## src/rtl/alu_pkg.sv

```systemverilog
// Shared ALU opcode constants and arbiter FSM state encoding.
package alu_pkg;

    localparam logic [3:0] ALU_ADD = 4'b0000;
    localparam logic [3:0] ALU_SUB = 4'b0001;
    localparam logic [3:0] ALU_OR  = 4'b0101;
    localparam logic [3:0] ALU_AND = 4'b0110;
    localparam logic [3:0] ALU_XOR = 4'b0111;

    typedef enum logic [1:0] {
        IDLE = 2'd0,
        EXEC = 2'd1,
        RESP = 2'd2
    } state_e;

endpackage

```

## src/rtl/alu_arbiter_rr_arbiter_2.sv

```systemverilog
// Two-way round-robin grant logic; the last-grant history is kept by the caller.
module rr_arbiter_2 (
    input  logic Valid0,
    input  logic Valid1,
    input  logic LastGrant,
    input  logic Enable,
    output logic Grant0,
    output logic Grant1
);

    always_comb begin
        Grant0 = 1'b0;
        Grant1 = 1'b0;
        if (Enable) begin
            if (Valid0 && Valid1) begin
                // On contention the requester that did not win last time goes first.
                Grant0 = LastGrant;
                Grant1 = !LastGrant;
            end else begin
                Grant0 = Valid0;
                Grant1 = Valid1;
            end
        end
    end

endmodule

```

## src/rtl/alu_arbiter.sv

```systemverilog
// Shares one clocked ALU between the execute path (0) and the PC/address path (1),
// holding granted operands on the ALU and returning the captured result tagged by requester.
module alu_arbiter
    import alu_pkg::*;
#(
    parameter int WIDTH   = 16,
    parameter int OPW     = 4,
    parameter int ALU_LAT = 1
) (
    input  logic             CLK,
    input  logic             Reset,
    input  logic             Req0Valid,
    output logic             Req0Ready,
    input  logic [WIDTH-1:0] Req0A,
    input  logic [WIDTH-1:0] Req0B,
    input  logic [OPW-1:0]   Req0Op,
    input  logic             Req1Valid,
    output logic             Req1Ready,
    input  logic [WIDTH-1:0] Req1A,
    input  logic [WIDTH-1:0] Req1B,
    input  logic [OPW-1:0]   Req1Op,
    output logic             RspValid,
    input  logic             RspReady,
    output logic             RspId,
    output logic [WIDTH-1:0] RspOut,
    output logic             RspBranch,
    output logic [WIDTH-1:0] AluInputA,
    output logic [WIDTH-1:0] AluInputB,
    output logic [OPW-1:0]   AluOp,
    input  logic [WIDTH-1:0] AluOut,
    input  logic             AluShouldBranch,
    output logic             Busy
);

    localparam logic [3:0] LAT_INIT = 4'(ALU_LAT);

    state_e           state_q, state_d;
    logic             last_grant_q, last_grant_d;
    logic [3:0]       cnt_q, cnt_d;
    logic [WIDTH-1:0] alu_a_q, alu_a_d;
    logic [WIDTH-1:0] alu_b_q, alu_b_d;
    logic [OPW-1:0]   alu_op_q, alu_op_d;
    logic             rsp_valid_q, rsp_valid_d;
    logic             rsp_id_q, rsp_id_d;
    logic [WIDTH-1:0] rsp_out_q, rsp_out_d;
    logic             rsp_branch_q, rsp_branch_d;
    logic             grant0, grant1;

    rr_arbiter_2 u_rr (
        .Valid0    (Req0Valid),
        .Valid1    (Req1Valid),
        .LastGrant (last_grant_q),
        .Enable    (state_q == IDLE),
        .Grant0    (grant0),
        .Grant1    (grant1)
    );

    assign Req0Ready = grant0;
    assign Req1Ready = grant1;

    always_comb begin
        state_d      = state_q;
        last_grant_d = last_grant_q;
        cnt_d        = cnt_q;
        alu_a_d      = alu_a_q;
        alu_b_d      = alu_b_q;
        alu_op_d     = alu_op_q;
        rsp_valid_d  = rsp_valid_q;
        rsp_id_d     = rsp_id_q;
        rsp_out_d    = rsp_out_q;
        rsp_branch_d = rsp_branch_q;

        case (state_q)
            IDLE: begin
                if (Req0Valid && grant0) begin
                    alu_a_d      = Req0A;
                    alu_b_d      = Req0B;
                    alu_op_d     = Req0Op;
                    rsp_id_d     = 1'b0;
                    last_grant_d = 1'b0;
                    cnt_d        = LAT_INIT;
                    state_d      = EXEC;
                end else if (Req1Valid && grant1) begin
                    alu_a_d      = Req1A;
                    alu_b_d      = Req1B;
                    alu_op_d     = Req1Op;
                    rsp_id_d     = 1'b1;
                    last_grant_d = 1'b1;
                    cnt_d        = LAT_INIT;
                    state_d      = EXEC;
                end
            end
            EXEC: begin
                // Operands stay on the ALU; count down its latency before sampling the result.
                if (cnt_q != 4'd0) begin
                    cnt_d = cnt_q - 4'd1;
                end else begin
                    rsp_out_d    = AluOut;
                    rsp_branch_d = AluShouldBranch;
                    rsp_valid_d  = 1'b1;
                    state_d      = RESP;
                end
            end
            RESP: begin
                if (rsp_valid_q && RspReady) begin
                    rsp_valid_d = 1'b0;
                    state_d     = IDLE;
                end
            end
            default: state_d = IDLE;
        endcase
    end

    always_ff @(posedge CLK) begin
        if (Reset) begin
            state_q      <= IDLE;
            last_grant_q <= 1'b1;
            cnt_q        <= 4'd0;
            alu_a_q      <= '0;
            alu_b_q      <= '0;
            alu_op_q     <= '0;
            rsp_valid_q  <= 1'b0;
            rsp_id_q     <= 1'b0;
            rsp_out_q    <= '0;
            rsp_branch_q <= 1'b0;
        end else begin
            state_q      <= state_d;
            last_grant_q <= last_grant_d;
            cnt_q        <= cnt_d;
            alu_a_q      <= alu_a_d;
            alu_b_q      <= alu_b_d;
            alu_op_q     <= alu_op_d;
            rsp_valid_q  <= rsp_valid_d;
            rsp_id_q     <= rsp_id_d;
            rsp_out_q    <= rsp_out_d;
            rsp_branch_q <= rsp_branch_d;
        end
    end

    assign AluInputA = alu_a_q;
    assign AluInputB = alu_b_q;
    assign AluOp     = alu_op_q;
    assign RspValid  = rsp_valid_q;
    assign RspId     = rsp_id_q;
    assign RspOut    = rsp_out_q;
    assign RspBranch = rsp_branch_q;
    assign Busy      = (state_q != IDLE);

endmodule

```

## config.mk

```make
export PLATFORM = ihp-sg13g2
export DESIGN_NAME = alu_arbiter
export DESIGN_NICKNAME = d
export VERILOG_FILES = /design/src/rtl/alu_pkg.sv /design/src/rtl/alu_arbiter_rr_arbiter_2.sv /design/src/rtl/alu_arbiter.sv
export SDC_FILE = /design/constraint.sdc
export NUM_CORES = 1
export LEC_CHECK = 0
export BUFFER_PORTS_ARGS = -buffer_cell sg13g2_buf_2
export CAP_MARGIN = 20
export CORE_MARGIN = 20
export CORE_UTILIZATION = 35
export DETAILED_ROUTE_END_ITERATION = 8
export HOLD_SLACK_MARGIN = 0.06
export PLACE_DENSITY = 0.65
export SLEW_MARGIN = 10
export SYNTH_ARGS = -nofsm -noshare
export SYNTH_HDL_FRONTEND = slang
export SYNTH_SLANG_ARGS = --single-unit
```

## constraint.sdc

```tcl
create_clock -name CLK -period 1 [get_ports CLK]
set_input_delay 0.1 -clock CLK [delete_from_list [all_inputs] [get_ports CLK]]
set_output_delay 0.1 -clock CLK [all_outputs]
set_load 0.02 [all_outputs]
```

==> flow_metrics.tcl, run 1 <==
set metrics [dict create \
    outcome "finished, violations left" \
    violations "fanout limit, setup timing" \
    clock_path_buffers 2 \
    grt_pass1_vias 3778 \
    cts-root-buf "buf_4" \
    first_iter_violations 233 \
    antenna_found_initial 0 \
    final_common_cell "buf_2" \
    power_density_nw_per_um2 900.7 \
    die-area_um2 28250 \
    rows 33 \
    die_y_um 168.1 \
    place_congestion 0.5384 \
    worstMarginPinSlew_ps 189.5 \
    nNetsFinal 800 \
    drv_fanout 1 \
    slew_viol_final 0 \
    antenna-diode-count 0 \
    grt_max_degree 17 \
    min_path_cells 4 \
    finalClockSkew_ps 6.361 \
    coreArea_um2 15930 \
    fill_cells 789 \
    worst_path_max_delay_cell "dfrbpq_1" \
    htree_levels 4 \
    drtPass1Iterations 4 \
    start_util_pct 36.06 \
    cts_tree "done" \
    grt_overflow 0 \
    finalCriticalPeriod_ps 1132 \
    setup_violations 39 \
    synth_cell_type_count 28 \
    max_stage_delay_ps 180 \
    grt_usage_pct 8.403 \
    portBuffers 151 \
    dp_hpwl_um 12120 \
    instances_no_fill 706 \
    path_class "flip-flop to flip-flop" \
    startpoint_type "flip-flop" \
    vias 3572 \
    antenna_left 0 \
    cts.sinks 62 \
    ys_seq_area_share_pct 52.89 \
    fin_crit_sh_pct 113.2 \
    hold_class "input pin to flip-flop" \
    worstSkewPairLatency_ps 330 \
    drc 0 \
    crit_chain "nor2_2, nand3_1, buf_8, inv_16, buf_2, buf_16, buf_16, a21oi_2, a221oi_1" \
    cp_common_cell "buf_16" \
    boundaryPins 152 \
    fmax_mhz 883.7 \
    taps 0 \
    path_buf_inv 5 \
    final_cell_mix "buf_2, dlygate4sd3_1, nand2_1" \
    worstHoldEndpoint "RspId" \
    avgRoutedWirePerCell_um 24.74 \
    arrival_ps 1320 \
    synthFlopType "dfrbpq_1" \
    maxSlewHeadroom_pct 92.44 \
    setup_ws_ps -131.6 \
    finalHoldViolCount 0 \
    r2r_slack_ps -130 \
    cts_buffers 17 \
    synth_area_um2 5743 \
    crit_family "buffers and inverters" \
    finalPower_mw 9.214 \
    wl_um 17470 \
    ir_worst_vdd_v 0.01187 \
    synth-seq-cells 62 \
    p_leak_nw 452.9 \
    r2r_cells 9 \
    grt_pass1_wl_um 26310 \
    drv_cap 0 \
    endpoint_kind "flip-flop" \
    min_from "Req0Valid" \
    fin_util_pct 64.23 \
    timing.rr.end "AluInputA[7]" \
    avgViaCountPerCell 5.059 \
    area_growth_pct 78.14 \
    reg2reg_from "state_q[1]" \
    clk_pin_slew_ps 30 \
    die_x_um 168.1 \
    yosys_warnings 1 \
    worstPathRequired_ps 1190 \
    crit_fanout 8 \
    rsz0062_at_grt "yes" \
    synth.avg_cell_area_um2 17.40 \
    drive_gt1_share_pct 35.41 \
    post-place-ws_ps -53.73 \
    syn_inst 330 \
    dp.cells 576 \
]
==> sequential cells by signal, summed over array words and instances, names as in the netlist <==
signal        count
AluInputA        16
AluInputB        16
RspOut           16
AluOp             4
cnt_q             4
state_q           2
RspBranch         1
RspId             1
RspValid          1
last_grant_q      1
==> synthesized netlist by cell type (all sizes together) (2+ instances only) <==
master / n / share of area, %
a21oi: 59 / 12
a221oi: 37 / 9.4
buf: 25 / 6.8
dfrbpq: 62 / 53
inv: 42 / 4.2
nand2: 77 / 9.8
nand2b: 4 / 0.63
nand3: 3 / 0.47
nand3b: 2 / 0.44
nor2: 4 / 0.57
nor2b: 2 / 0.32
nor4: 3 / 0.76
o21ai: 3 / 0.47
or3: 2 / 0.44
==> kinds of logic (layout without fill, tap and decap cells) <==
family,Yosys count,count (layout),synth area share (%)
DFF,62,62,52.89
buffers and inverters,67,382,10.96
and+or+nand+nor,100,100,13.90
other,1,62,0.1264
AOI/OAI and AO/OA,100,100,22.12
==> report_power, final <==
part	switching (mW)	internal, mW
Combinational	1.54	1.59
Sequential	0.160	4.02
Clock	0.703	1.21
==> worst max path at each step <==
| stage | start | endpoint | cells past startpoint |
|---|---|---|---|
| 2_1_floorplan | cnt_q[0] | RspOut[10] | 6 |
| 3_3_place_gp | state_q[1] | AluInputA[8] | 7 |
| 3_5_place_dp | state_q[1] | AluInputA[7] | 7 |
| 4_1_cts | state_q[0] | Req0Ready | 6 |
| 5_1_grt | state_q[0] | Req0Ready | 6 |
| 6_report | state_q[1] | AluInputA[7] | 9 |
==> metrics by stage <==
stage                     hold slack, ps  area (um^2)  setup TNS (ps)
after global routing               106.1        10230           -6291
after global placement             267.3         7844          -63.62
final                              126.4        10230           -3187
after CTS                          103.0        10070           -3039
after detailed placement           274.6         7844          -544.5
after floorplan                    205.8         6185               0
==> worst reg2reg max path, delay by kind of cell (launching register included) <==
kind / cells / stage delay [ps]
AO/OA/AOI/OAI: 2 / 200
buffers and inverters: 5 / 390
AND/OR/NAND/NOR: 2 / 230
flip-flops: 1 / 180
==> cell type report <==
cell class                      instances  area, um^2  area share, %
Timing Repair Buffer                  321        3979          38.90
Sequential cell                        62        3039          29.71
Multi-Input combinational cell        200        2099          20.52
Tie cell                               62       450.0          4.399
Clock buffer                           17       391.9          3.831
Inverter                               42       259.5          2.536
Clock inverter                          2       10.89         0.1064
==> layer usage <==
metal | part of all wire [%] | track usage, % | wire length (um)
Metal5 | 0 | 0 | 0
Metal4 | 3.6 | 0.6143 | 623
Metal2 | 60 | 23.78 | 10440
Metal3 | 37 | 10.91 | 6397
==> timing repair <==
action	in CTS	in global routing
hold buffers	93	0
endpoints found under the hold margin	56	0
pin swaps	12	22
resized for setup	21	18
endpoints found under the setup margin	35	59
setup buffers	14	6
Power figures use the tool's default switching activity.
==> run 2: changes to the inputs <==
--- a/config.mk
+++ b/config.mk
@@ -7,11 +7,13 @@
 export LEC_CHECK = 0
 export BUFFER_PORTS_ARGS = -buffer_cell sg13g2_buf_2
 export CAP_MARGIN = 20
+export CELL_PAD_IN_SITES_DETAIL_PLACEMENT = 2
+export CELL_PAD_IN_SITES_GLOBAL_PLACEMENT = 2
 export CORE_MARGIN = 20
-export CORE_UTILIZATION = 35
+export CORE_UTILIZATION = 27
 export DETAILED_ROUTE_END_ITERATION = 8
 export HOLD_SLACK_MARGIN = 0.06
-export PLACE_DENSITY = 0.65
+export PLACE_DENSITY = 0.77
 export SLEW_MARGIN = 10
 export SYNTH_ARGS = -nofsm -noshare
 export SYNTH_HDL_FRONTEND = slang
==> run 2 against run 1 <==
  * The run still ends with fanout limit, setup timing unresolved
  * Highest routed layer is now Metal5
  * Sequential share of layout area is 2.0 points lower
  * Non-clock buffer count is 6 higher
  * Clock skew is 0.52 ps higher
  * Hold slack better by 52 ps
  * Fmax is 4.5% lower
  * Flip-flop and latch count stayed put
==> flow_metrics.tcl, run 2 (synthesized netlist as in run 1, its figures left out) <==
set metrics [dict create \
    maxSlewHeadroom_pct 90.51 \
    boundaryPins 152 \
    path_class "flip-flop to flip-flop" \
    whs_ps 178.7 \
    taps 0 \
    grt_max_degree 17 \
    nNetsFinal 806 \
    antenna_left 0 \
    setup_ws_ps -184.9 \
    drive_gt1_share_pct 39.04 \
    worstSkewPairLatency_ps 290 \
    finalClockSkew_ps 6.879 \
    ir_worst_vdd_v 0.01164 \
    area_growth_pct 90.87 \
    fill_cells 1225 \
    worstMarginPinSlew_ps 237.9 \
    clk_pin_slew_ps 30 \
    hold_class "input pin to flip-flop" \
    clock_path_buffers 2 \
    place_congestion 0.5069 \
    portBuffers 151 \
    coreArea_um2 20340 \
    rsz0062_at_grt "yes" \
    cp_common_cell "buf_16" \
    setup_violations 43 \
    metal2_length_um 16720 \
    grt_usage_pct 9.745 \
    crit_chain "nor2_2, nand3_1, buf_4, inv_8, buf_16, buf_16, a21oi_2, a221oi_1" \
    cts_tree "done" \
    worst_path_max_delay_cell "a221oi_1" \
    violations "fanout limit, setup timing" \
    first_iter_violations 282 \
    finalCriticalPeriod_ps 1185 \
    finalPower_mw 11.49 \
    p_int_mw 8.372 \
    cts.sinks 62 \
    die_y_um 185.8 \
    crit_family "buffers and inverters" \
    finalHoldViolCount 0 \
    post-place-ws_ps -81.76 \
    die_x_um 185.8 \
    avgRoutedWirePerCell_um 36.23 \
    antenna-diode-count 0 \
    vias 3949 \
    htree_levels 4 \
    clkPwrFrac_pct 29.7 \
    rows 37 \
    placed_area_um2 7918 \
    cts_buffers 17 \
    crit_fanout 4 \
    max_stage_delay_ps 230 \
    final_cell_mix "buf_2, dlygate4sd3_1, nand2_1" \
    final_common_cell "buf_2" \
    drv_fanout 1 \
    path_buf_inv 4 \
    fmax_mhz 843.9 \
    pwr-share-comb_pct 33.5 \
    drtPass1Iterations 4 \
    worstPathRequired_ps 1110 \
    power_density_nw_per_um2 1048 \
    dp_hpwl_um 14700 \
    outcome "finished, violations left" \
    die-area_um2 34540 \
    antenna_found_initial 0 \
    p_leak_nw 691.1 \
    slew_viol_final 0 \
    wl_um 25790 \
    endpoint_kind "flip-flop" \
    startpoint_type "flip-flop" \
    arrival_ps 1290 \
    grt_overflow 0 \
    wl_metal3_um 7880 \
    cts-root-buf "buf_8" \
    netSwitchingFraction_pct 27.12 \
    grt_pass1_vias 4047 \
    p_switching_mw 3.116 \
    fin_crit_sh_pct 118.5 \
    drc 0 \
    avgViaCountPerCell 5.546 \
    grt_pass1_wl_um 35480 \
    seqPwrFrac_pct 36.8 \
    start_util_pct 28.23 \
    routed-wl-metal4_um 1165 \
    drv_cap 0 \
    fin_area_um2 10960 \
]
-- run 2: worst paths after layout --
check                   from      endpoint  slack, ps  cells after the start
setup / recovery  state_q[1]  AluInputB[1]       -180                      8
hold reg to reg    RspBranch     RspBranch        290                      2
setup reg to reg  state_q[1]  AluInputB[1]       -180                      8
hold / removal     Req1Valid         RspId        180                      5
-- run 2: power by group through the flow --
stage                     Clock, mW  Sequential (mW)  Combinational, mW
after floorplan                   0             4.45               1.23
after global routing           3.57             4.26               4.08
after detailed placement          0             4.22               2.66
after CTS                      3.41             4.19               3.32
after global placement            0             4.20               2.55
final                          3.42             4.23               3.84
-- run 2: area by class of cell --
type / instances / area [um^2] / area share (%)
tie: 62 / 450.0 / 4.105
inverter: 42 / 244.9 / 2.235
sequential: 62 / 3041 / 27.74
multi-input combinational: 200 / 2159 / 19.70
clock buffer: 17 / 749.3 / 6.837
clock inverter: 2 / 10.89 / 0.09932
timing repair buffer: 327 / 4306 / 39.28
-- run 2: repair_timing --
action,CTS,global route
setup buffers,16,12
pin swaps,31,56
hold buffers,91,0
setup endpoints to repair,34,62
gates resized for setup,45,33
hold endpoints to repair,55,0
-- run 2: per-layer routing --
metal	part of all wire, %	vias up	GRT usage (%)
Metal2	65	1944	30.68
Metal4	4.5	2	0.2758
Metal1	-	1892	-
Metal3	31	111	10.49
Metal5	0.11	-	0
-- run 2: worst reg2reg max path: stages, from the launching register on --
cell      delay (ps)
dfrbpq_2         190
nor2_2            90
nand3_1          140
buf_4            120
inv_8             50
buf_16            80
buf_16            60
a21oi_2           50
a221oi_1         230
-- run 2: stage by stage --
step	instances	utilization [%]	TNS, ps
final	712	53.88	-3676
after global routing	712	53.88	-7224
after CTS	704	52.22	-312.5
after detailed placement	579	38.93	-732.3
after global placement	577	38.85	0
after floorplan	391	-	0
==> run 3: changes to the inputs <==
--- a/config.mk
+++ b/config.mk
@@ -9,6 +9,7 @@
 export CAP_MARGIN = 20
 export CELL_PAD_IN_SITES_DETAIL_PLACEMENT = 2
 export CELL_PAD_IN_SITES_GLOBAL_PLACEMENT = 2
+export CORE_ASPECT_RATIO = 0.5
 export CORE_MARGIN = 20
 export CORE_UTILIZATION = 27
 export DETAILED_ROUTE_END_ITERATION = 8
==> run 3 against run 2 <==
  * The flow still finishes with violations (fanout limit, setup timing)
  * Utilization decreased by 0.28 points
  * Final cell count increased by 0.28%
  * Clock power decreased by 1%
  * Critical path depth unchanged
  * Clock skew increased by 1.3 ps
  * Worst setup slack improved by 53 ps
  * Via count decreased by 5.3%
  * First-iteration DRC count decreased by 35%
  * Clock-buffer cell count unchanged
  * Sequential share of layout area increased by 0.29 points
  * Critical path type unchanged
  * Largest power group unchanged
==> flow_metrics.tcl, run 3 (synthesized netlist as in run 1, its figures left out) <==
set metrics [dict create \
    outcome "finished, violations left" \
    violations "fanout limit, setup timing" \
    worst_path_max_delay_cell "dfrbpq_1" \
    hold_class "input pin to flip-flop" \
    start_util_pct 28.38 \
    slew_viol_final 0 \
    clock_path_buffers 2 \
    rsz0062_at_grt "yes" \
    dp_hpwl_um 13910 \
    cts-root-buf "buf_8" \
    startpoint_type "flip-flop" \
    boundaryPins 152 \
    crit_chain "nand2b_1, nand3_1, buf_8, inv_8, buf_16, buf_2, a21oi_2, a221oi_1" \
    taps 0 \
    cts_buffers 17 \
    metal3_usage_pct 9.772 \
    p_leak_nw 684.5 \
    cp.depth 8 \
    antenna_found_initial 0 \
    drv_fanout 1 \
    clk_pin_slew_ps 30 \
    reg2reg_from "last_grant_q" \
    coreArea_um2 20240 \
    die_y_um 143.1 \
    antenna_left 0 \
    drc 0 \
    metal2_length_um 14950 \
    nNetsFinal 808 \
    fin_util_pct 53.60 \
    rows 26 \
    antenna-diode-count 0 \
    fin_setup_tns_ps -3021 \
    drtPass1Iterations 4 \
    instances_no_fill 714 \
    final_common_cell "buf_2" \
    routed-wl-metal4_um 766 \
    path_buf_inv 4 \
    crit_start "last_grant_q" \
    avgRoutedWirePerCell_um 32.75 \
    grt_util_metal2_pct 24.87 \
    cts_tree "done" \
    dp.cells 573 \
    vias 3739 \
    grt_max_degree 17 \
    r2r_cells 8 \
    setup_violations 39 \
    whs_ps 87.92 \
    cts.sinks 62 \
    grt_pass1_vias 4040 \
    first_iter_violations 183 \
    portBuffers 151 \
    fin_crit_sh_pct 113.2 \
    wl_metal3_um 7666 \
    drive_gt1_share_pct 38.24 \
    crit_family "buffers and inverters" \
    min_path_cells 4 \
    place_congestion 0.5254 \
    grt_util_metal4_pct 0.3630 \
    setup_ws_ps -132.3 \
    worstMarginPinSlew_ps 193.7 \
    max_stage_delay_ps 190 \
    fmax_mhz 883.1 \
    avgViaCountPerCell 5.237 \
    path_class "flip-flop to flip-flop" \
    arrival_ps 1270 \
    grt_usage_pct 8.199 \
    wl_um 23380 \
    die_x_um 246.2 \
    htree_levels 4 \
    finalClockSkew_ps 8.180 \
    busiest_layer "Metal2" \
    grt_overflow 0 \
    finalHoldViolCount 0 \
    maxSlewHeadroom_pct 92.27 \
    finalCriticalPeriod_ps 1132 \
    final_cell_mix "buf_2, dlygate4sd3_1, nand2_1" \
    worstPathRequired_ps 1130 \
    ir_worst_vdd_v 0.01550 \
    die-area_um2 35240 \
    power_density_nw_per_um2 1025 \
    worstSkewPairLatency_ps 300 \
    grt_pass1_wl_um 31740 \
    crit_fanout 6 \
    endpoint_kind "flip-flop" \
    area_growth_pct 88.91 \
    drv_cap 0 \
    min_from "Req0Valid" \
]
## run 3: cell count changes in the layout (fill, tap and decap cells not counted), moves of 5 or more
cell / delta
buf_1: +8
buf_8: -6
buf_2: -5
buf_4: +7
## run 3: worst paths after layout
path / to / slack (ps)
worst min-delay path: RspId / 90
worst max-delay path: AluInputA[11] / -130
worst max register to register: AluInputA[11] / -130
worst min register to register: RspOut[0] / 300
## run 3: where the power goes
part | switching (mW) | internal (mW)
Combinational | 1.76 | 1.78
Sequential | 0.183 | 4.03
Clock | 0.974 | 2.40
Total | 2.92 | 8.20
## run 3: routing by layer
layer,vias to the layer above,share of wire (%)
Metal5,-,0
Metal3,54,33
Metal4,0,3.3
Metal2,1799,64
Metal1,1886,-
## run 3: per-stage QoR
stage | setup WS [ps] | total power [mW] | cell area [um^2]
global placement | -8.654 | 6.701 | 7867
global route | -204.4 | 11.59 | 10850
finish | -132.3 | 11.12 | 10850
CTS | -65.26 | 10.67 | 10410
floorplan | 50.44 | 5.683 | 6185
detailed placement | -171.4 | 6.779 | 7875
## run 3: worst min-delay path, cell delays in order
cell and delay (ps):
buf_2 70, nand2_1 70, nand2_1 50, a21oi_1 60
## run 3: area by class of cell
cell class	instances	area, um^2
fillers	1230	9390
repair buffers	329	4188
flip-flops and latches	62	3041
multi-input cells	200	2166
clock buffers	17	749.3
tie cells	62	450.0
inverters	42	243.1
clock inverters	2	10.89
## run 3: repair_timing
| action | in CTS | in global routing |
|---|---|---|
| resized for setup | 31 | 37 |
| setup buffers | 11 | 21 |
| hold endpoints to repair | 54 | 0 |
| setup endpoints to repair | 50 | 61 |
| pin swaps | 17 | 45 |
| hold buffers | 91 | 0 |
